Note: the PDK is modified. The flow below ran on IHP SG13G2 with a modified .lib file, in which the cells' delays, pin capacitances and power were randomly rescaled. The results are therefore not those of the original IHP SG13G2. The other PDK files (.lef, .gds, wire RC) are unchanged.

File: config.mk
export PLATFORM = ihp-sg13g2
export DESIGN_NAME = loadable_down_counter_flat
export DESIGN_NICKNAME = d
export VERILOG_FILES = /design/src/rtl/loadable_down_counter_if.sv /design/src/rtl/loadable_down_counter.sv /design/src/flat_wrapper.sv
export SDC_FILE = /design/constraint.sdc
export NUM_CORES = 1
export LEC_CHECK = 0
export BUFFER_PORTS_ARGS = -buffer_cell sg13g2_buf_2
export CAP_MARGIN = 10
export CORE_AREA = 18 18 81 84
export CTS_CLUSTER_SIZE = 7
export DETAILED_ROUTE_END_ITERATION = 7
export DIE_AREA = 0 0 99 102
export GPL_TIMING_DRIVEN = 0
export LIB_FILES = /design/modified/sg13g2_stdcell_typ_1p20V_25C.lib
export MAX_ROUTING_LAYER = Metal4
export PLACE_DENSITY = 0.47
export RECOVER_POWER = 25
export SLEW_MARGIN = 20
export SYNTH_ARGS = -nofsm -noshare
export SYNTH_HDL_FRONTEND = slang
export SYNTH_SLANG_ARGS = --single-unit
File: constraint.sdc
create_clock -name clk -period 0.9 [get_ports clk]
set_clock_uncertainty 0.1 [all_clocks]
set_input_delay 0.135 -clock clk [delete_from_list [all_inputs] [get_ports clk]]
set_output_delay 0.135 -clock clk [all_outputs]
set_load 0.02 [all_outputs]
File: src/rtl/loadable_down_counter_if.sv
// Control/status bundle for the loadable down counter.
// The master drives commands and the load value; the slave (the counter) returns the count and flags.
interface loadable_down_counter_if #(
    parameter int WIDTH = 4
);
    logic             load;
    logic [WIDTH-1:0] load_val;
    logic             start;
    logic             stop;
    logic             en;
    logic [WIDTH-1:0] q;
    logic             busy;
    logic             tc;
    logic             done;

    modport master (
        output load, load_val, start, stop, en,
        input  q, busy, tc, done
    );

    modport slave (
        input  load, load_val, start, stop, en,
        output q, busy, tc, done
    );
endinterface

File: src/rtl/loadable_down_counter.sv
// Loadable WIDTH-bit down counter/timer with a registered terminal-count pulse.
// It either stops in DONE at zero or, with AUTO_RELOAD, reloads from the last loaded value.
module loadable_down_counter #(
    parameter int WIDTH       = 4,
    parameter bit AUTO_RELOAD = 1'b0
) (
    input  logic                          clk,
    input  logic                          reset,
    loadable_down_counter_if.slave        bus
);
    typedef enum logic [1:0] {
        IDLE = 2'd0,
        RUN  = 2'd1,
        DONE = 2'd2
    } state_t;

    state_t           r_state;
    state_t           w_stateNext;
    logic [WIDTH-1:0] r_q;
    logic [WIDTH-1:0] w_qNext;
    logic [WIDTH-1:0] r_reload;
    logic [WIDTH-1:0] w_reloadNext;
    logic             r_tc;
    logic             w_tcNext;

    always_ff @(posedge clk or posedge reset) begin
        if (reset) begin
            r_state  <= IDLE;
            r_q      <= '0;
            r_reload <= '0;
            r_tc     <= 1'b0;
        end else begin
            r_state  <= w_stateNext;
            r_q      <= w_qNext;
            r_reload <= w_reloadNext;
            r_tc     <= w_tcNext;
        end
    end

    // Priority on every edge is load, then stop, then start, then count.
    always_comb begin
        w_stateNext  = r_state;
        w_qNext      = r_q;
        w_reloadNext = r_reload;
        w_tcNext     = 1'b0;

        unique case (r_state)
            IDLE, DONE: begin
                if (bus.load) begin
                    w_qNext      = bus.load_val;
                    w_reloadNext = bus.load_val;
                    w_stateNext  = IDLE;
                end else if (bus.stop) begin
                    w_stateNext = IDLE;
                end else if (bus.start) begin
                    if (r_q != '0) begin
                        w_stateNext = RUN;
                    end else begin
                        // Starting at zero is an immediate terminal count.
                        w_tcNext = 1'b1;
                        if (AUTO_RELOAD) begin
                            w_stateNext = RUN;
                            w_qNext     = r_reload;
                        end else begin
                            w_stateNext = DONE;
                        end
                    end
                end
            end

            RUN: begin
                if (bus.load) begin
                    w_qNext      = bus.load_val;
                    w_reloadNext = bus.load_val;
                end else if (bus.stop) begin
                    w_stateNext = IDLE;
                end else if (bus.en) begin
                    if (r_q > WIDTH'(1)) begin
                        w_qNext = r_q - WIDTH'(1);
                    end else if (r_q == WIDTH'(1)) begin
                        w_qNext  = '0;
                        w_tcNext = 1'b1;
                        if (!AUTO_RELOAD) begin
                            w_stateNext = DONE;
                        end
                    end else if (AUTO_RELOAD) begin
                        w_qNext  = r_reload;
                        w_tcNext = (r_reload == '0);
                    end else begin
                        // Zero was loaded while running: finish rather than wrap.
                        w_tcNext    = 1'b1;
                        w_stateNext = DONE;
                    end
                end
            end

            default: begin
                w_stateNext = IDLE;
            end
        endcase
    end

    assign bus.q    = r_q;
    assign bus.tc   = r_tc;
    assign bus.busy = (r_state == RUN);
    assign bus.done = (r_state == DONE);
endmodule

File: src/flat_wrapper.sv
// flat-port wrapper written by rule: the top's interface ports become plain ports
module loadable_down_counter_flat 
#(
    parameter int WIDTH       = 4,
    parameter bit AUTO_RELOAD = 1'b0
)
  (clk, reset, bus_load, bus_load_val, bus_start, bus_stop, bus_en, bus_q, bus_busy, bus_tc, bus_done);
  loadable_down_counter_if #(.WIDTH(WIDTH)) bus_i ();
  input  logic clk;
  input  logic reset;
  input wire logic [$bits(bus_i.load)-1:0] bus_load;
  input wire logic [$bits(bus_i.load_val)-1:0] bus_load_val;
  input wire logic [$bits(bus_i.start)-1:0] bus_start;
  input wire logic [$bits(bus_i.stop)-1:0] bus_stop;
  input wire logic [$bits(bus_i.en)-1:0] bus_en;
  output wire logic [$bits(bus_i.q)-1:0] bus_q;
  output wire logic [$bits(bus_i.busy)-1:0] bus_busy;
  output wire logic [$bits(bus_i.tc)-1:0] bus_tc;
  output wire logic [$bits(bus_i.done)-1:0] bus_done;
  assign bus_i.load = bus_load;
  assign bus_i.load_val = bus_load_val;
  assign bus_i.start = bus_start;
  assign bus_i.stop = bus_stop;
  assign bus_i.en = bus_en;
  assign bus_q = bus_i.q;
  assign bus_busy = bus_i.busy;
  assign bus_tc = bus_i.tc;
  assign bus_done = bus_i.done;
  loadable_down_counter #(.WIDTH(WIDTH), .AUTO_RELOAD(AUTO_RELOAD)) u_core (.clk(clk), .reset(reset), .bus(bus_i));
endmodule
File: ihp-sg13g2_excerpts/config.mk
# From ihp-sg13g2/config.mk (excerpt)
# The design's config.mk overrides what is set with ?=.
export DONT_USE_CELLS += \
sg13g2_lgcp_1 \
sg13g2_sighold \
sg13g2_slgcp_1 \
sg13g2_dfrbp_2
export CORE_MARGIN ?= 17.5
export PLACE_DENSITY ?= 0.65
export MIN_ROUTING_LAYER    ?= Metal2
export MAX_ROUTING_LAYER    ?= Metal5
File: ihp-sg13g2_excerpts/tech.lef
# From ihp-sg13g2/lef/sg13g2_tech.lef (excerpt)
LAYER Metal1
  TYPE ROUTING ;
  DIRECTION HORIZONTAL ;
  PITCH 0.42 ;
  WIDTH 0.16 ;
END Metal1
LAYER Metal2
  TYPE ROUTING ;
  DIRECTION VERTICAL ;
  PITCH 0.48 ;
  WIDTH 0.20 ;
END Metal2
LAYER Metal3
  TYPE ROUTING ;
  DIRECTION HORIZONTAL ;
  PITCH 0.42 ;
  WIDTH 0.20 ;
END Metal3
LAYER Metal4
  TYPE ROUTING ;
  DIRECTION VERTICAL ;
  PITCH 0.48 ;
  WIDTH 0.20 ;
END Metal4
LAYER Metal5
  TYPE ROUTING ;
  DIRECTION HORIZONTAL ;
  PITCH 0.42 ;
  WIDTH 0.20 ;
END Metal5
# From ihp-sg13g2/lef/sg13g2_stdcell.lef (excerpt)
SITE CoreSite
  CLASS CORE ;
  SIZE 0.48 BY 3.78 ;
END CoreSite
File: ihp-sg13g2_excerpts/setRC.tcl
# From ihp-sg13g2/setRC.tcl (excerpt)
# Resistance in kohm and capacitance in pF, per um of wire. Final timing uses extracted values instead.
set_layer_rc -layer Metal2 -resistance 2.53519E-03 -capacitance 1.69121E-04
set_layer_rc -layer Metal3 -resistance 1.54329E-03 -capacitance 1.82832E-04
set_layer_rc -layer Metal4 -resistance 6.31424E-04 -capacitance 1.66454E-04
set_layer_rc -layer Metal5 -resistance 6.84051E-04 -capacitance 8.57431E-05
set_wire_rc -signal -resistance 2.07259E-03 -capacitance 1.73072E-04
set_wire_rc -clock -resistance 2.48603E-03 -capacitance 1.44812E-04
File: ihp-sg13g2_excerpts/modified/cells.lib
/* Modified .lib (not the original IHP SG13G2 values) */
/* Excerpt of the modified library that the flow read. It holds, for a selection of cell families,
   the type with the most instances after synthesis (run 1). Some cells of the worst setup path
   after layout (run 1) are included. Delay tables are given for some arcs of that path, cut to the
   rows and columns near its slews and loads. Of an arc's conditions, only those that set its delay
   on the path are kept. The other tables are samples, cut to their first index points. Everything
   else is left out. */
/* /design/modified/sg13g2_stdcell_typ_1p20V_25C.lib (modified) */
library (sg13g2_stdcell_typ_1p20V_25C) {
  delay_model : table_lookup;
  capacitive_load_unit (1,pf);
  leakage_power_unit : "1pW";
  time_unit : "1ns";
  voltage_unit : "1V";
  input_threshold_pct_fall : 50;
  input_threshold_pct_rise : 50;
  nom_voltage : 1.2;
  output_threshold_pct_fall : 50;
  output_threshold_pct_rise : 50;
  slew_lower_threshold_pct_fall : 20;
  slew_lower_threshold_pct_rise : 20;
  slew_upper_threshold_pct_fall : 80;
  slew_upper_threshold_pct_rise : 80;
  power_lut_template (POWER_7x7ds1) {
    variable_1 : input_transition_time;
    variable_2 : total_output_net_capacitance;
  }
  lu_table_template (TIMING_DELAY_7x7ds1) {
    variable_1 : input_net_transition;
    variable_2 : total_output_net_capacitance;
  }
  power_lut_template (passive_POWER_7x1ds1) {
    variable_1 : input_transition_time;
  }
  cell (sg13g2_a21oi_1) {
    area : 9.072;
    cell_leakage_power : 162.557;
    pin (Y) {
      direction : "output";
      function : "!((A1*A2)+B1)";
    }
    pin (A1) {
      direction : "input";
      capacitance : 0.00210974;
      rise_capacitance : 0.00209014;
      fall_capacitance : 0.00212934;
    }
    pin (A2) {
      direction : "input";
      capacitance : 0.00213464;
      rise_capacitance : 0.00216707;
      fall_capacitance : 0.00210221;
    }
    pin (B1) {
      direction : "input";
      capacitance : 0.0020148;
      rise_capacitance : 0.00206416;
      fall_capacitance : 0.00196545;
    }
  }
  cell (sg13g2_a21oi_2) {
    area : 14.5152;
    pin (Y) {
      direction : "output";
      function : "!((A1*A2)+B1)";
      timing () {
        related_pin : "B1";
        timing_sense : negative_unate;
        timing_type : combinational;
        when : "(A1 * !A2)";
        cell_fall (TIMING_DELAY_7x7ds1) {
          index_1 ("0.0186, 0.0966");
          index_2 ("0.001, 0.0468");
          values ( \
            "0.021243, 0.0783444", \
            "0.0418301, 0.127187" \
          );
        }
      }
    }
    pin (A1) {
      direction : "input";
      capacitance : 0.00406913;
      rise_capacitance : 0.00403068;
      fall_capacitance : 0.00410757;
    }
    pin (A2) {
      direction : "input";
      capacitance : 0.0042562;
      rise_capacitance : 0.00431995;
      fall_capacitance : 0.00419244;
    }
    pin (B1) {
      direction : "input";
      capacitance : 0.00394808;
      rise_capacitance : 0.00404716;
      fall_capacitance : 0.00384899;
    }
  }
  cell (sg13g2_and2_1) {
    area : 9.072;
    cell_leakage_power : 191.278;
    pin (X) {
      direction : "output";
      function : "(A*B)";
      timing () {
        related_pin : "A";
        timing_sense : positive_unate;
        timing_type : combinational;
        cell_rise (TIMING_DELAY_7x7ds1) {
          index_1 ("0.0186, 0.0966");
          index_2 ("0.001, 0.0234, 0.039");
          values ( \
            "0.0457453, 0.0932066, 0.123362", \
            "0.0679562, 0.116089, 0.146192" \
          );
        }
      }
    }
    pin (A) {
      direction : "input";
      capacitance : 0.00254256;
      rise_capacitance : 0.00254437;
      fall_capacitance : 0.00254074;
    }
    pin (B) {
      direction : "input";
      capacitance : 0.00253612;
      rise_capacitance : 0.0025895;
      fall_capacitance : 0.00248274;
    }
  }
  cell (sg13g2_buf_1) {
    area : 7.2576;
    pin (X) {
      direction : "output";
      function : "A";
      timing () {
        related_pin : "A";
        timing_sense : positive_unate;
        timing_type : combinational;
        cell_fall (TIMING_DELAY_7x7ds1) {
          index_1 ("0.0186, 0.0966");
          index_2 ("0.001, 0.0234");
          values ( \
            "0.0469015, 0.096023", \
            "0.0760784, 0.126501" \
          );
        }
      }
    }
    pin (A) {
      direction : "input";
      capacitance : 0.00219549;
      rise_capacitance : 0.00222395;
      fall_capacitance : 0.00216703;
    }
  }
  cell (sg13g2_buf_4) {
    area : 14.5152;
    cell_leakage_power : 327.233;
    pin (X) {
      direction : "output";
      function : "A";
    }
    pin (A) {
      direction : "input";
      capacitance : 0.00359109;
      rise_capacitance : 0.00374342;
      fall_capacitance : 0.00343876;
    }
  }
  cell (sg13g2_dfrbpq_1) {
    area : 48.9888;
    cell_leakage_power : 505.411;
    pin (Q) {
      direction : "output";
      function : "IQ";
    }
    pin (CLK) {
      direction : "input";
      capacitance : 0.00204956;
      rise_capacitance : 0.00219732;
      fall_capacitance : 0.00187718;
      internal_power () {
        rise_power (passive_POWER_7x1ds1) {
          index_1 ("0.0186, 0.0966");
          values ( \
            "0.0140294, 0.0135388" \
          );
        }
      }
    }
    pin (D) {
      direction : "input";
      capacitance : 0.00105052;
      rise_capacitance : 0.00104305;
      fall_capacitance : 0.00105799;
    }
    pin (RESET_B) {
      direction : "input";
      capacitance : 0.00376413;
      rise_capacitance : 0.00377148;
      fall_capacitance : 0.003758;
    }
    ff (IQ,IQN) {
      clear : "RESET_B'";
      clocked_on : "CLK";
      next_state : "D";
    }
  }
  cell (sg13g2_dfrbpq_2) {
    area : 50.8032;
    pin (Q) {
      direction : "output";
      function : "IQ";
      timing () {
        related_pin : "CLK";
        timing_sense : non_unate;
        timing_type : rising_edge;
        cell_fall (TIMING_DELAY_7x7ds1) {
          index_1 ("0.0186, 0.0966");
          index_2 ("0.001, 0.0468");
          values ( \
            "0.151784, 0.208544", \
            "0.185979, 0.242673" \
          );
        }
      }
    }
    pin (CLK) {
      direction : "input";
      capacitance : 0.0020565;
      rise_capacitance : 0.00220451;
      fall_capacitance : 0.00188383;
    }
    pin (D) {
      direction : "input";
      capacitance : 0.00105323;
      rise_capacitance : 0.00104586;
      fall_capacitance : 0.0010606;
    }
    pin (RESET_B) {
      direction : "input";
      capacitance : 0.00379673;
      rise_capacitance : 0.0038044;
      fall_capacitance : 0.00379035;
    }
    ff (IQ,IQN) {
      clear : "RESET_B'";
      clocked_on : "CLK";
      next_state : "D";
    }
  }
  cell (sg13g2_inv_1) {
    area : 5.4432;
    cell_leakage_power : 105.845;
    pin (Y) {
      direction : "output";
      function : "!(A)";
      timing () {
        related_pin : "A";
        timing_sense : negative_unate;
        timing_type : combinational;
        cell_rise (TIMING_DELAY_7x7ds1) {
          index_1 ("0.0186, 0.0966, 0.174");
          index_2 ("0.001, 0.0234, 0.039");
          values ( \
            "0.0217986, 0.0899907, 0.135825", \
            "0.0422234, 0.135022, 0.182683", \
            "0.0524269, 0.170692, 0.223911" \
          );
        }
      }
    }
    pin (A) {
      direction : "input";
      capacitance : 0.0028101;
      rise_capacitance : 0.00286082;
      fall_capacitance : 0.0027594;
    }
  }
  cell (sg13g2_mux2_1) {
    area : 18.144;
    cell_leakage_power : 354.728;
    pin (X) {
      direction : "output";
      function : "(!S*A0)+(S*A1)";
      timing () {
        related_pin : "S";
        timing_sense : negative_unate;
        timing_type : combinational;
        when : "(A0 * !A1)";
        cell_rise (TIMING_DELAY_7x7ds1) {
          index_1 ("0.0186, 0.0966, 0.174");
          index_2 ("0.001, 0.0234");
          values ( \
            "0.082049, 0.131211", \
            "0.105693, 0.154928", \
            "0.120397, 0.169614" \
          );
        }
      }
      internal_power () {
        related_pin : "S";
        rise_power (POWER_7x7ds1) {
          index_1 ("0.0186, 0.0966, 0.174");
          index_2 ("0.001, 0.0234, 0.039");
          values ( \
            "0.00680758, 0.00709303, 0.00711365", \
            "0.00673907, 0.00701005, 0.00705385", \
            "0.00671567, 0.00693355, 0.00697975" \
          );
        }
      }
    }
    pin (A0) {
      direction : "input";
      capacitance : 0.00216883;
      rise_capacitance : 0.00220195;
      fall_capacitance : 0.0021357;
    }
    pin (A1) {
      direction : "input";
      capacitance : 0.00225;
      rise_capacitance : 0.00228298;
      fall_capacitance : 0.00221701;
    }
    pin (S) {
      direction : "input";
      capacitance : 0.00393924;
      rise_capacitance : 0.00397534;
      fall_capacitance : 0.00390314;
    }
  }
  cell (sg13g2_nand2_1) {
    area : 7.2576;
    cell_leakage_power : 128.368;
    pin (Y) {
      direction : "output";
      function : "!(A*B)";
      timing () {
        related_pin : "A";
        timing_sense : negative_unate;
        timing_type : combinational;
        cell_rise (TIMING_DELAY_7x7ds1) {
          index_1 ("0.0186, 0.0966, 0.174");
          index_2 ("0.001, 0.0234, 0.039");
          values ( \
            "0.0258985, 0.0990207, 0.148309", \
            "0.0498244, 0.147645, 0.198692", \
            "0.0617644, 0.186171, 0.243315" \
          );
        }
      }
    }
    pin (A) {
      direction : "input";
      capacitance : 0.0023376;
      rise_capacitance : 0.00237139;
      fall_capacitance : 0.00230382;
    }
    pin (B) {
      direction : "input";
      capacitance : 0.00241228;
      rise_capacitance : 0.00250778;
      fall_capacitance : 0.00231676;
    }
  }
  cell (sg13g2_nor2_1) {
    area : 7.2576;
    cell_leakage_power : 146.775;
    pin (Y) {
      direction : "output";
      function : "!(A+B)";
    }
    pin (A) {
      direction : "input";
      capacitance : 0.00270621;
      rise_capacitance : 0.00268084;
      fall_capacitance : 0.00273157;
    }
    pin (B) {
      direction : "input";
      capacitance : 0.00259796;
      rise_capacitance : 0.00266357;
      fall_capacitance : 0.00253235;
    }
  }
  cell (sg13g2_nor2b_2) {
    area : 12.7008;
    pin (Y) {
      direction : "output";
      function : "!(A+!B_N)";
      timing () {
        related_pin : "B_N";
        timing_sense : positive_unate;
        timing_type : combinational;
        cell_rise (TIMING_DELAY_7x7ds1) {
          index_1 ("0.0186, 0.0966");
          index_2 ("0.001, 0.0468");
          values ( \
            "0.0832707, 0.226821", \
            "0.123579, 0.267255" \
          );
        }
      }
    }
    pin (A) {
      direction : "input";
      capacitance : 0.00504777;
      rise_capacitance : 0.0051869;
      fall_capacitance : 0.00490864;
    }
    pin (B_N) {
      direction : "input";
      capacitance : 0.00238562;
      rise_capacitance : 0.00242527;
      fall_capacitance : 0.00234597;
    }
  }
  cell (sg13g2_o21ai_1) {
    area : 9.072;
    cell_leakage_power : 252.014;
    pin (Y) {
      direction : "output";
      function : "!((A1+A2)*B1)";
      timing () {
        related_pin : "A1";
        timing_sense : negative_unate;
        timing_type : combinational;
        cell_rise (TIMING_DELAY_7x7ds1) {
          index_1 ("0.0186, 0.0966, 0.174");
          index_2 ("0.001, 0.0234");
          values ( \
            "0.0621626, 0.207973", \
            "0.0886739, 0.23811", \
            "0.105912, 0.263901" \
          );
        }
      }
      internal_power () {
        related_pin : "B1";
        rise_power (POWER_7x7ds1) {
          index_1 ("0.0186, 0.0966");
          index_2 ("0.001, 0.0234, 0.039");
          values ( \
            "0.00170888, 0.00222709, 0.0022194", \
            "0.00155412, 0.00198893, 0.00202825" \
          );
        }
      }
    }
    pin (A1) {
      direction : "input";
      capacitance : 0.0023938;
      rise_capacitance : 0.00245957;
      fall_capacitance : 0.00232803;
    }
    pin (A2) {
      direction : "input";
      capacitance : 0.00237183;
      rise_capacitance : 0.00250455;
      fall_capacitance : 0.0022391;
    }
    pin (B1) {
      direction : "input";
      capacitance : 0.00227884;
      rise_capacitance : 0.00234273;
      fall_capacitance : 0.00221494;
    }
  }
  cell (sg13g2_or2_1) {
    area : 9.072;
    cell_leakage_power : 218.3;
    pin (X) {
      direction : "output";
      function : "(A+B)";
      timing () {
        related_pin : "A";
        timing_sense : positive_unate;
        timing_type : combinational;
        cell_rise (TIMING_DELAY_7x7ds1) {
          index_1 ("0.0186, 0.0966");
          index_2 ("0.001, 0.0234, 0.039");
          values ( \
            "0.0665127, 0.144362, 0.195613", \
            "0.110366, 0.188833, 0.240147" \
          );
        }
      }
    }
    pin (A) {
      direction : "input";
      capacitance : 0.00222187;
      rise_capacitance : 0.00221337;
      fall_capacitance : 0.00223037;
    }
    pin (B) {
      direction : "input";
      capacitance : 0.00206741;
      rise_capacitance : 0.00211406;
      fall_capacitance : 0.00202074;
    }
  }
}
Results with the modified .lib:
# [After elaboration in Yosys (flattened, before gate mapping)]
# Index checks and enable logic that the tools add are counted.
[word_totals] ff_bits=7 inputBits=10 out_inout_bits=7 wordCells=47
[classes] add_sub_neg=1 magnitude_cmp=1 n_eq_ne=11 muxes=25 n_reduce_logical=6
[op_table] operator="2-to-1 mux 4 bit" n=6
[op_table] operator="2-to-1 mux 2 bit" n=8
[op_table] operator="inequality test 3 bit, second input constant" n=4
[op_table] operator="2-to-1 mux 1 bit" n=8
[op_table] operator="one-hot mux 4 bit (2 select lines)" n=1
[op_table] operator="AND reduction 5 bit" n=1
[op_table] operator="== test 4 x 1 -> 1 bit, second input constant" n=1
[op_table] operator="greater-than comparator 4 x 1 -> 1 bit, second input constant" n=1
[op_table] operator="inequality test 2 bit, second input constant" n=2
[op_table] operator="inequality test 4 x 2 -> 1 bit, second input constant" n=1
[op_table] operator="inequality test 4 bit, second input constant" n=1
[op_table] operator="one-hot mux 2 bit (2 select lines)" n=1
[op_table] operator="AND reduction 4 bit" n=1
[op_table] operator="nonzero test 4 bit" n=1
[op_table] operator="subtractor 4 x 1 -> 4 bit, second input constant" n=1
[op_table] operator="== test 2 x 1 -> 1 bit, second input constant" n=1
[op_table] operator="== test 2 bit, second input constant" n=1
[op_table] operator="zero test 2 bit" n=1
[op_table] operator="one-hot mux 1 bit (2 select lines)" n=1
[op_table] operator="nonzero test 2 bit" n=1
[op_table] operator="OR reduction 2 bit" n=1

# [Depth between registers and ports, before layout]
# Gate-level depths: netlist (run 1).
[logic_depth] word_depth=7 mapped_depth=5 depth_no_buf=5

# [Worst setup path before layout (run 1)]
# Ideal clock, no wire load.
[synth_path] path_kind="reg-to-reg" from="reg u_core.r_state[0]" to="reg u_core.r_q[2], in the netlist u_core.bus.q[2]" setup_time_ns=0.114 t_arrival_ns=0.737 required_ns=0.686 setup_slack_ns=-0.051 stages_incl_launch_ff=6 path_buffers=0 synth_period_minus_slack_ns=0.951 cell_sequence="dfrbpq_1 nand2b_1 inv_1 nand4_1 and2_1 o21ai_1"
[synth_between] elab_cells_between_ends=11 cone_classes="6 x eq/ne; 1 x mux; 4 x reduce/logical"
[synth_rtl] element="start: declaration" line_no="loadable_down_counter.sv:17" source="state_t r_state;"
[synth_rtl] element="start signal: assignment" line_no="loadable_down_counter.sv:33" source="r_state <= w_stateNext;"
[synth_rtl] element="== test 2 x 1 -> 1 bit *"
[synth_rtl] element="via bus_busy" line_no="flat_wrapper.sv:17" source="output wire logic [$bits(bus_i.busy)-1:0] bus_busy;"
[synth_rtl] element="inequality test 4 x 2 -> 1 bit (no line), or another cell as far along"
[synth_rtl] element="AND reduction 5 bit (no line)"
[synth_rtl] element="end signal: assignment" line_no="loadable_down_counter.sv:34" source="r_q <= w_qNext;"
[synth_rtl] element="end: declaration" line_no="loadable_down_counter.sv:19" source="logic [WIDTH-1:0] r_q;"
# Mark *: on every way through the listed nets, which the timed path passes. The rest lies on a longest branch.
# A chain may end at the register's enable or synchronous reset.

# [Final worst setup path (run 1)]
[layout_path] from="reg u_core.r_state[0]" to="reg u_core.r_state[1]"
[layout_between] elab_chain_cells=4 elab_cells_between_ends=10 cone_classes="6 x eq/ne; 1 x mux; 3 x reduce/logical"
[layout_rtl] element="== test 2 bit / zero test 2 bit (equally long branches)" line_no="loadable_down_counter.sv:47" source="unique case (r_state)"
[layout_rtl] element="OR reduction 2 bit" line_no="loadable_down_counter.sv:47"
[layout_rtl] element="inequality test 4 bit (no line)"
[layout_rtl] element="AND reduction 4 bit (no line)"
# Several ways; a longest one is shown, not always the timed one.

# [The excerpt's cells in the synthesized netlist (run 1)]
[synth_cells_by_type] lib_cell="o21ai_1" n=9 area_um2=81.6
[synth_cells_by_type] lib_cell="inv_1" n=8 area_um2=43.5
[synth_cells_by_type] lib_cell="dfrbpq_1" n=7 area_um2=342.9
[synth_cells_by_type] lib_cell="nor2_1" n=5 area_um2=36.3
[synth_cells_by_type] lib_cell="a21oi_1" n=4 area_um2=36.3
[synth_cells_by_type] lib_cell="nand2_1" n=4 area_um2=29.0
[synth_cells_by_type] lib_cell="mux2_1" n=3 area_um2=54.4
[synth_cells_by_type] lib_cell="and2_1" n=2 area_um2=18.1
[synth_cells_by_type] lib_cell="buf_4" n=1 area_um2=14.5
[synth_cells_by_type] lib_cell="or2_1" n=1 area_um2=9.1
[synth_cells_by_type] lib_cell="types not in the excerpt (13)" n=19 area_um2=226.8
[synth_cells_by_type] lib_cell="all cells" n=63 area_um2=892.6

# [Worst setup path after layout (run 1), arc by arc]
# Loads are pin plus wire capacitance. Wire resistance can move a delay away from a plain table lookup.
[layout_launch] path_kind="reg-to-reg" launch_clk_at_ns=0.1258
[layout_arcs] lib_cell="dfrbpq_2" pins="CLK->Q" edges="rise->fall" input_wire_delay_ns=0.0000 in_slew_ns=0.0357 load_pF=0.0142 arc_delay_ns=0.1756 t_out_ns=0.3013
[layout_arcs] lib_cell="buf_8" pins="A->X" edges="fall->fall" input_wire_delay_ns=0.0001 in_slew_ns=0.0317 load_pF=0.0204 arc_delay_ns=0.0677 t_out_ns=0.3692
[layout_arcs] lib_cell="buf_1" pins="A->X" edges="fall->fall" input_wire_delay_ns=0.0004 in_slew_ns=0.0208 load_pF=0.0095 arc_delay_ns=0.0663 t_out_ns=0.4359
[layout_arcs] lib_cell="buf_8" pins="A->X" edges="fall->fall" input_wire_delay_ns=0.0001 in_slew_ns=0.0339 load_pF=0.0066 arc_delay_ns=0.0643 t_out_ns=0.5003
[layout_arcs] lib_cell="nor3_2" pins="A->Y" edges="fall->rise" input_wire_delay_ns=0.0001 in_slew_ns=0.0167 load_pF=0.0076 arc_delay_ns=0.1046 t_out_ns=0.6049
[layout_arcs] lib_cell="nor2b_2" pins="B_N->Y" edges="rise->rise" input_wire_delay_ns=0.0000 in_slew_ns=0.0954 load_pF=0.0102 arc_delay_ns=0.1516 t_out_ns=0.7566
[layout_arcs] lib_cell="a21oi_2" pins="B1->Y" edges="rise->fall" input_wire_delay_ns=0.0002 in_slew_ns=0.0627 load_pF=0.0101 arc_delay_ns=0.0474 t_out_ns=0.8041
[layout_arcs] lib_cell="mux2_1" pins="S->X" edges="fall->rise" input_wire_delay_ns=0.0001 in_slew_ns=0.0555 load_pF=0.0015 arc_delay_ns=0.0944 t_out_ns=0.8986
[layout_path_end] t_arrival_ns=0.8986 required_ns=0.8255 setup_slack_ns=-0.0731

Results with the modified .lib:
==> metrics.md, run 1 <==
| Metric | Value |
|---|---|
| Post-Syn Nets | 73 |
| Sw Ratio | between 20% and 30% |
| Pwr dens | 1510 mW/mm² |
| CTS max path bufs | 2 |
| Failing checks | setup timing |
| Initial Util | 22.3% |
| Max-fanout violation count | 0 |
| Setup TNS | -389 ps |
| FMAX | a little over 1 GHz |
| Synthesized area | 893 µm² |
| Pins Over Slew Limit | 0 |
| Max IR drop VDD | around 4.6 mV |
| Slowest stage delay, CP | between 150 and 200 ps |
| Sw power | about 0.57 mW |
| Worst Path Class, Setup | flop to flop |
| Static Leakage | approximately 210 nW |
| Hold depth | 3 |
| Largest net degree at the start of global routing | 9 |
| Register area share after synthesis | about 38% |
| Fillers | about 290 |
| Most used cell, CP | buf_8 |
| Hold Path End | u_core.bus.tc |
| CTS Buf Count | 3 |
| CP cell instances | buf_8, buf_1, buf_8, nor3_2, nor2b_2, a21oi_2, mux2_1 |
| Dpl hpwl | ~1.7 mm |
| Reg2reg end | u_core.r_state[1] |
| Worst-path maximum fanout | 4 |
| Metal4 GRT Util | 0% |
| CTS clk-pin slew, worst paths | 40 ps |
| Placement Cell Area | 0.00105 mm² |
| Worst hold start | bus_start |
| Metal2 GRT Util | a little under a tenth |
| Min cycle time layout | 973 ps |
| Die area | around 0.010 mm² |
| Slowest cell on crit path | dfrbpq_2 |
| PnR worst setup slack | -73.1 ps |
| Fin crit share | 108% |
| Vias per cell | ~5.3 |
| Syn. warnings | 1 |
| Tightest Hold Check Type | primary input to flop |
| CP Capture Type | flop |
| Clock Power Share | approximately 7.8% |
| Reg power frac | between 40% and 50% |
| Post-DR wirelength/cell | about 23 µm |
| Port bufs | 15 |
| Core Rows | 17 |
| RSZ-0062 raised after global routing | yes |
| IO Pins | 17 |
| Comb power frac | around 49% |
| DRT Wirelength | 2.44 mm |
| Share of cells above drive strength 1 | roughly 38% |
| Initial antenna violation count | 0 |
| Drt pass-1 iters | 4 |
| Mapped Avg Cell Area | about 14 µm² |
| CP arrival | 900 ps |
| CP required | 830 ps |
| Worst path buffer plus inverter count | 3 |
| Aggregate global-route resource usage | between 4 and 5% |
| Die height | between 100 and 150 µm |
| Total core area | between 0.004 and 0.005 mm² |
| Run status | finished with violations |
| Gp weighted congestion | approximately 0.57 |
| Max-cap violations | 0 |
| First-pass GRT wire length | around 3.7 mm |
| Mapped Cells | 63 |
| Grt Metal3 use | 4.65% |
| Slew headroom | a little over 90% |
| Final net count | 117 |
| DR iter-0 viols | 31 |
| Root Driver | buf_2 |
| H-Tree Depth | 1 |
| Busiest grt layer | Metal2 |
| Worst R2R Start | u_core.r_state[0] |
| Later-pin clock latency in the skew report | between 100 and 150 ps |
| Slew of the pin with the lowest slew margin | about 170 ps |
| Ant diodes | 0 |
| CTS Hold Bufs | 0 |
| Synth Register Bits | 7 |
| Tap cell count | 0 |
| Worst r2r path cells | 7 |
| DR vias | about 560 |
| Area delta synth->final | 50.0% |
| Reg2reg setup slack | -70 ps |
| Cell-internal power | 1.45 mW |
| DR DRC count | 0 |
| Post-route cell area | about 0.0013 mm² |
| Netlist cell types | 23 |
| Via count of the first global-routing pass | 538 |
| Final setup violation count | 8 |
| Die X-Extent | approximately 100 µm |
| Detail Route Antenna Nets | 0 |
| Gr ovfl total | 0 |
| Startpoint types | flop |
| Critical path's top delay family | simple AND/OR/NAND/NOR gates |
| Fin. Hold Viols | 0 |
| CTS tree | built |
| CTS Sinks | 7 |
-- through the flow --
stage	cells	power, mW	hold WS, ps	setup WS, ps	utilization (%)
after global routing	106	2.13	98.5	-150	33.4
final	106	2.02	84.1	-73.1	33.4
after global placement	78	1.42	209	-174	25.8
after detailed placement	80	1.44	207	-225	26.2
after CTS	97	1.84	68.3	-69.9	30.8
after floorplan	63	1.20	126	-3.06	-
-- power by group through the flow --
stage                     logic, mW  registers [mW]  clock network (mW)
after floorplan               0.295           0.905                   0
after global placement        0.524           0.898                   0
after detailed placement      0.568           0.872                   0
after CTS                     0.787           0.886               0.164
after global routing           1.06           0.891               0.174
final                         0.979           0.881               0.158
-- layer usage --
layer | routed length [µm] | part of all wire [%]
Metal2 | 1510 | 62
Metal3 | 928 | 38
Metal4 | 8 | 0.33
Metal5 | 0 | 0
-- kinds of logic (layout without fill, tap and decap cells) --
logic type	Yosys count	after routing	share of synthesized area, %
and+or+nand+nor	26	26	28.0
AOI/OAI and AO/OA	17	17	18.7
buffers and inverters	9	52	6.50
DFF	7	7	38.4
muxes	4	4	8.33
-- synthesized netlist by cell type --
master	instances	area [µm²]
a22oi_1	1	10.8
a21o_1	3	38.1
buf_4	1	14.5
nand4_1	1	10.9
a21oi_1	4	36.3
nand3_1	1	9.07
nor2_1	5	36.3
dfrbpq_1	7	343
inv_1	8	43.5
mux2_2	1	20.0
nor4_1	1	10.9
nand3b_1	1	12.7
nand2_1	4	29.0
mux2_1	3	54.4
or2_1	1	9.07
nand2b_1	2	18.1
o21ai_1	9	81.6
and2_1	2	18.1
nor4_2	1	21.8
nor2b_1	2	18.1
nor3_1	3	27.2
nor3_2	1	16.3
and3_1	1	12.7
-- tightest hold or removal path, stage by stage --
cell     delay, ps
buf_2           60
nand3_1         50
o21ai_1         40
-- cell type report --
| cell class | instances | area [µm²] | share of cell area [%] |
|---|---|---|---|
| Multi-Input combinational cell | 47 | 517 | 38.6 |
| Buffer | 1 | 14.5 | 1.08 |
| Inverter | 8 | 49.0 | 3.66 |
| Sequential cell | 7 | 354 | 26.4 |
| Timing Repair Buffer | 39 | 370 | 27.6 |
| Clock buffer | 4 | 34.5 | 2.57 |
-- what timing repair did --
item / CTS / global route
pin swaps: 8 / 5
setup buffers: 14 / 10
setup endpoints to repair: 8 / 9
gates resized for setup: 11 / 7
-- sequential cells by signal, summed over array words and instances (netlist names) --
signal	flops
u_core.bus.q	4
u_core.bus.tc	1
u_core.r_state	2
-- cell usage in the layout, fill, tap and decap left out, types with 2 or more instances in the layout --
master,netlist,final
buf_2,0,20
buf_1,0,19
o21ai_1,9,9
inv_1,8,7
dfrbpq_2,0,6
nand2_1,4,4
nor2_1,5,4
mux2_1,3,3
a21o_1,3,3
buf_8,0,3
nor3_2,1,2
nand2b_1,2,2
buf_4,1,2
a21oi_2,0,2
a21oi_1,4,2
nor3_1,3,2
and2_1,2,2
-- how the worst max path moves through the flow --
stage	from	to	slack (ps)	depth (start not counted)
after floorplan	u_core.r_state[0]	u_core.bus.q[0]	-3	4
after global placement	u_core.r_state[0]	u_core.bus.q[0]	-170	4
after detailed placement	u_core.r_state[0]	u_core.bus.q[0]	-230	5
after CTS	u_core.r_state[0]	u_core.bus.q[3]	-70	5
after global routing	u_core.r_state[0]	u_core.bus.q[2]	-150	6
final	u_core.r_state[0]	u_core.r_state[1]	-70	7
No activity file was read; power rests on OpenSTA's default activity.
==> run 2: changes to the inputs <==
- PLACE_DENSITY: 0.47 -> 0.46
- clock period: 0.9 -> 1.21 ns (I/O delays scaled with it)
Results with the modified .lib:
==> run 2 against run 1 <==
The run now ends clean. Global-route usage fell by 0.40 points. First-iteration DRC count rose by 68%. Combinational power fell by 58%. Total power fell by 42%. Non-clock buffer count fell by 22. Setup slack improved by 230 ps. Sequential power fell by 28%. Largest power group is now sequential cells. Highest routed layer unchanged.
==> metrics.md, run 2 (synthesized netlist as in run 1, its figures left out) <==
| Metric | Value |
|---|---|
| Run status | complete, no violations |
| Fin. Hold Viols | 0 (unchanged) |
| Post-route cell area | 0.00108 mm² (-19%) |
| Hold slack | 117 ps (+33.0 ps) |
| Reg2reg end | u_core.bus.q[3] |
| Area delta synth->final | 21.3% |
| PnR worst setup slack | 156 ps (+229 ps) |
| Total core area | 0.00401 mm² (unchanged) |
| Max IR drop VDD | 1.75 mV (-62%) |
| DR iter-0 viols | 52 (+68%) |
| Core Rows | 17 (unchanged) |
| CP required | 1140 ps (+310 ps) |
| Static Leakage | 227 nW (+8.4%) |
| Pwr dens | 1080 mW/mm² (-29%) |
| Slew of the pin with the lowest slew margin | 200 ps (+30.7 ps) |
| Startpoint types | flop |
| CP Capture Type | flop |
| RSZ-0062 raised after global routing | no |
| Most common library cell in the layout ignoring fill and taps | buf_2 |
| Gr ovfl total | 0 (unchanged) |
| Max-cap violations | 0 (unchanged) |
| DR DRC count | 0 (unchanged) |
| Fin util | 27.0% (-6.4 points) |
| Largest register FFs | 4 (unchanged) |
| Port bufs | 15 (unchanged) |
| Aggregate global-route resource usage | 4.23% (-0.40 points) |
| Die area | 0.0101 mm² (unchanged) |
| Fin crit share | 87.1% (-21 points) |
| First-pass GRT wire length | 3.30 mm (-10%) |
| Worst-path maximum fanout | 8 (+4) |
| FMAX | 0.949 GHz (-7.7%) |
| Area of the multi-input gates | 497 µm² (-3.9%) |
| DR vias | 482 (-14%) |
| Slowest stage delay, CP | 170 ps (about the same) |
| Placement Cell Area | 0.00104 mm² (-0.69%) |
| CTS Sinks | 7 (unchanged) |
| CTS Buf Count | 3 (unchanged) |
| Pwr Total | 1.17 mW (-42%) |
| Drt pass-1 iters | 4 (unchanged) |
| Vias per cell | 5.74 (+9.0%) |
| Largest net degree at the start of global routing | 9 (unchanged) |
| Fillers | 299 (+3.8%) |
| Commonest non-fill, non-tap cells in the layout | buf_2 (18), o21ai_1 (9), inv_1 (8) |
| CP arrival | 980 ps (+80 ps) |
| Pre-CTS setup slack | 135 ps (+361 ps) |
| Ant diodes | 0 (unchanged) |
| Slew headroom | 92.0% (-1.2 points) |
| IO Pins | 17 (unchanged) |
| Max-fanout violation count | 0 (unchanged) |
| Tap cell count | 0 (unchanged) |
| Final net count | 95 (-19%) |
| Post-DR wirelength/cell | 23.4 µm (+1.7%) |
| Setup TNS | 0 ps (+389 ps) |
| H-Tree Depth | 1 (unchanged) |
| Detail Route Antenna Nets | 0 (unchanged) |
| Via count of the first global-routing pass | 526 (-2.2%) |
| Inst Count DP | 80 (unchanged) |
| Initial Util | 22.3% (unchanged) |
| CTS max path bufs | 2 (unchanged) |
| Seq. cell area | 343 µm² (-3.1%) |
| Root Driver | buf_2 |
| Hold depth | 3 (unchanged) |
| CP cell instances | buf_1, nand3b_1, o21ai_1, o21ai_1, a21o_1 |
| CTS clk-pin slew, worst paths | 40 ps (about the same) |
| Most used cell, CP | o21ai_1 |
| Share of cells above drive strength 1 | 27.4% (-10 points) |
| Worst R2R Start | u_core.r_state[0] |
| Die X-Extent | 99 µm (unchanged) |
| Reg2reg setup slack | 160 ps (+230 ps) |
| Final setup violation count | 0 (-8) |
| Worst Path Class, Setup | flop to flop |
| CTS Hold Bufs | 0 (unchanged) |
| CTS tree | built |
| Slowest cell on crit path | dfrbpq_1 |
| DRT Wirelength | 1.97 mm (-19%) |
| Die height | 102 µm (unchanged) |
| Gp weighted congestion | 0.569 (-0.99%) |
| Worst hold start | bus_start |
| Initial antenna violation count | 0 (unchanged) |
| Hold Path End | u_core.bus.tc |
| Pins Over Slew Limit | 0 (unchanged) |
| Tightest Hold Check Type | primary input to flop |
| Worst r2r path cells | 5 (-2) |
| Later-pin clock latency in the skew report | 130 ps (about the same) |
| Min cycle time layout | 1050 ps (+81.1 ps) |
| CP startpoint | u_core.r_state[0] |
| Dpl hpwl | 1.57 mm (-5.2%) |
| Final std cells w/o fill | 84 (-21%) |
[run 2: power breakdown]
part           switching (mW)  internal (mW)
Combinational           0.210          0.200
Clock                  0.0495         0.0744
Sequential             0.0772          0.554
Total                   0.337          0.828
[run 2: critical path: cells and delay by family, from the launching register on]
family | cells | cell delay [ps]
AND/OR/NAND/NOR | 1 | 150
flip-flops | 1 | 170
buffers and inverters | 1 | 140
AO/OA/AOI/OAI | 3 | 400
[run 2: metal layers]
metal | wire length [µm] | track usage [%]
Metal4 | 12 | 0
Metal5 | 0 | -
Metal2 | 1130 | 8.42
Metal3 | 828 | 4.27
[run 2: worst max path at each step]
| stage | end | slack (ps) |
|---|---|---|
| global placement | u_core.bus.q[0] | 140 |
| detailed placement | u_core.bus.q[0] | 140 |
| floorplan | u_core.bus.q[2] | 260 |
| CTS | bus_busy | 110 |
| global route | u_core.bus.q[3] | 50 |
| finish | u_core.bus.q[3] | 160 |
[run 2: what timing repair did]
action / CTS / global route
setup buffers: 0 / 0
resized for setup: 0 / 1
setup endpoints to repair: 0 / 3
[run 2: final cells by class]
type / instances / area share [%]
timing repair buffer: 17 / 13.9
buffer: 1 / 1.34
clock buffer: 4 / 3.18
inverter: 8 / 4.02
sequential: 7 / 31.7
multi-input combinational: 47 / 45.9
==> run 3: changes to the inputs <==
- SETUP_SLACK_MARGIN: not set -> 0.5
- clock period: 1.21 -> 1.1 ns (I/O delays scaled with it)
Results with the modified .lib:
==> run 3 against run 2 <==
Sequential share of layout area shrank 7.5 points. Final cell count grew 32%. Routed wire length grew 26%. Worst hold slack lost 7.9 ps. Die area is the same. Count of clock-buffer cells in the layout is the same.
==> metrics.md, run 3 (synthesized netlist as in run 1, its figures left out) <==
| Metric | Value |
|---|---|
| Run status | complete, no violations |
| Gr ovfl total | 0 (unchanged) |
| Share of cells above drive strength 1 | 43.2% (+16 points) |
| CTS max path bufs | 2 (unchanged) |
| Max-fanout violation count | 0 (unchanged) |
| Initial Util | 22.3% (unchanged) |
| Die height | 102 µm (unchanged) |
| Dpl hpwl | 1.62 mm (+2.6%) |
| Vias per cell | 5.19 (-9.6%) |
| CP required | 1030 ps (-110 ps) |
| Pins Over Slew Limit | 0 (unchanged) |
| Via count of the first global-routing pass | 600 (+14%) |
| Pwr Total | 1.84 mW (+58%) |
| Seq. cell area | 354 µm² (+3.2%) |
| CP arrival | 880 ps (-100 ps) |
| FMAX | 1.05 GHz (+11%) |
| Post-DR wirelength/cell | 22.4 µm (-4.4%) |
| Worst Path Class, Setup | flop to flop |
| Final setup violation count | 0 (unchanged) |
| Aggregate global-route resource usage | 4.75% (+0.52 points) |
| DR DRC count | 0 (unchanged) |
| Final net count | 122 (+28%) |
| IO Pins | 17 (unchanged) |
| Die X-Extent | 99 µm (unchanged) |
| CP Capture Type | flop |
| DR iter-0 viols | 51 (-1.9%) |
| CTS clk-pin slew, worst paths | 40 ps (about the same) |
| Ant diodes | 0 (unchanged) |
| Die area | 0.0101 mm² (unchanged) |
| Max IR drop VDD | 8.02 mV (+360%) |
| Tap cell count | 0 (unchanged) |
| Max-cap violations | 0 (unchanged) |
| Total core area | 0.00401 mm² (unchanged) |
| Largest net degree at the start of global routing | 9 (unchanged) |
| Setup TNS | 0 ps (unchanged) |
| Static Leakage | 202 nW (-11%) |
| First-pass GRT wire length | 3.76 mm (+14%) |
| Slew of the pin with the lowest slew margin | 168 ps (-31.9 ps) |
| Port bufs | 15 (unchanged) |
| RSZ-0062 raised after global routing | yes |
| Drt pass-1 iters | 4 (unchanged) |
| Fin crit share | 86.2% (-0.91 points) |
| Area delta synth->final | 64.2% |
| Reg2reg setup slack | 150 ps (about the same) |
| Detail Route Antenna Nets | 0 (unchanged) |
| Commonest non-fill, non-tap cells in the layout | buf_2 (20), buf_1 (20), o21ai_1 (9) |
| CTS Sinks | 7 (unchanged) |
| Startpoint types | flop |
| Core Rows | 17 (unchanged) |
| Pwr dens | 1260 mW/mm² (+17%) |
| CTS Hold Bufs | 0 (unchanged) |
| Largest register FFs | 4 (unchanged) |
| Most used cell, CP | o21ai_1 |
| DRT Wirelength | 2.49 mm (+26%) |
| Slowest cell on crit path | dfrbpq_2 |
| Fillers | 286 (-4.3%) |
| Worst-path maximum fanout | 4 (-4) |
| Gp weighted congestion | 0.611 (+7.4%) |
| Slew headroom | 93.3% (+1.3 points) |
| DR vias | 576 (+20%) |
| Slowest stage delay, CP | 180 ps (about the same) |
| Fin util | 36.6% (+9.5 points) |
| H-Tree Depth | 1 (unchanged) |
| CP cell instances | buf_8, nand3b_1, o21ai_1, o21ai_1, buf_2, a21o_1 |
| Min cycle time layout | 948 ps (-106 ps) |
| Tightest Hold Check Type | primary input to flop |
| Worst path buffer plus inverter count | 2 (+1) |
| Initial antenna violation count | 0 (unchanged) |
| Critical path's top delay family | compound AO/OA/AOI/OAI gates |
| CTS Buf Count | 3 (unchanged) |
| Later-pin clock latency in the skew report | 130 ps (about the same) |
| Fin. Hold Viols | 0 (unchanged) |
| CTS tree | built |
| Area of the multi-input gates | 537 µm² (+8.0%) |
| Root Driver | buf_2 |
run 3: cell count changes in the layout (fill, tap and decap cells not counted), moves of 2 or more:
cell | before | now
dfrbpq_1 | 7 | 1
a21oi_2 | 0 | 2
buf_8 | 0 | 8
a21oi_1 | 4 | 2
buf_1 | 3 | 20
nor2_2 | 0 | 3
nor3_2 | 1 | 3
dfrbpq_2 | 0 | 6
nor3_1 | 3 | 1
buf_2 | 18 | 20
nor2_1 | 5 | 2
run 3: layout make-up:
| type | count | area share (%) |
|---|---|---|
| plain buffers | 1 | 0.990 |
| clock buffers | 4 | 2.35 |
| inverters | 8 | 3.09 |
| multi-input cells | 47 | 36.6 |
| flip-flops and latches | 7 | 24.1 |
| repair buffers | 44 | 32.8 |
run 3: stage by stage:
stage | instance area, µm² | setup slack, ps | hold slack [ps] | cells
floorplan | 907 | 219 | 156 | 63
global placement | 1040 | 101 | 187 | 78
detailed placement | 1060 | 15.6 | 185 | 80
CTS | 1360 | 148 | 107 | 99
global route | 1470 | 65.4 | 128 | 111
finish | 1470 | 152 | 109 | 111
run 3: worst paths after layout:
kind,from,endpoint,depth (start not counted)
min in group asynchronous,reset,u_core.bus.q[3],2
min,bus_start,u_core.bus.tc,3
min reg2reg,u_core.bus.q[0],u_core.bus.q[0],1
max,u_core.r_state[0],u_core.bus.q[3],6
max in group asynchronous,reset,u_core.bus.q[2],2
max reg2reg,u_core.r_state[0],u_core.bus.q[3],6
run 3: power breakdown:
part / internal (mW) / switching (mW)
Combinational: 0.641 / 0.346
Sequential: 0.634 / 0.0911
Clock: 0.0816 / 0.0494
run 3: per-layer routing:
metal | GRT usage [%] | vias up | routed length [µm]
Metal5 | - | - | 0
Metal4 | 0 | 0 | 39
Metal3 | 5.83 | 6 | 1060
Metal2 | 8.13 | 250 | 1390
Metal1 | - | 320 | -
run 3: repair_timing:
item,CTS,global route
pin swaps,8,6
resized for setup,21,4
setup buffers,15,12
setup endpoints to repair,14,14
hold endpoints to repair,0,0
run 3: worst register-to-register path, delay by kind of cell (launching register included):
| kind | cells | stage delay, ps |
|---|---|---|
| flip-flops | 1 | 180 |
| AO/OA/AOI/OAI | 3 | 300 |
| buffers and inverters | 2 | 150 |
| AND/OR/NAND/NOR | 1 | 120 |
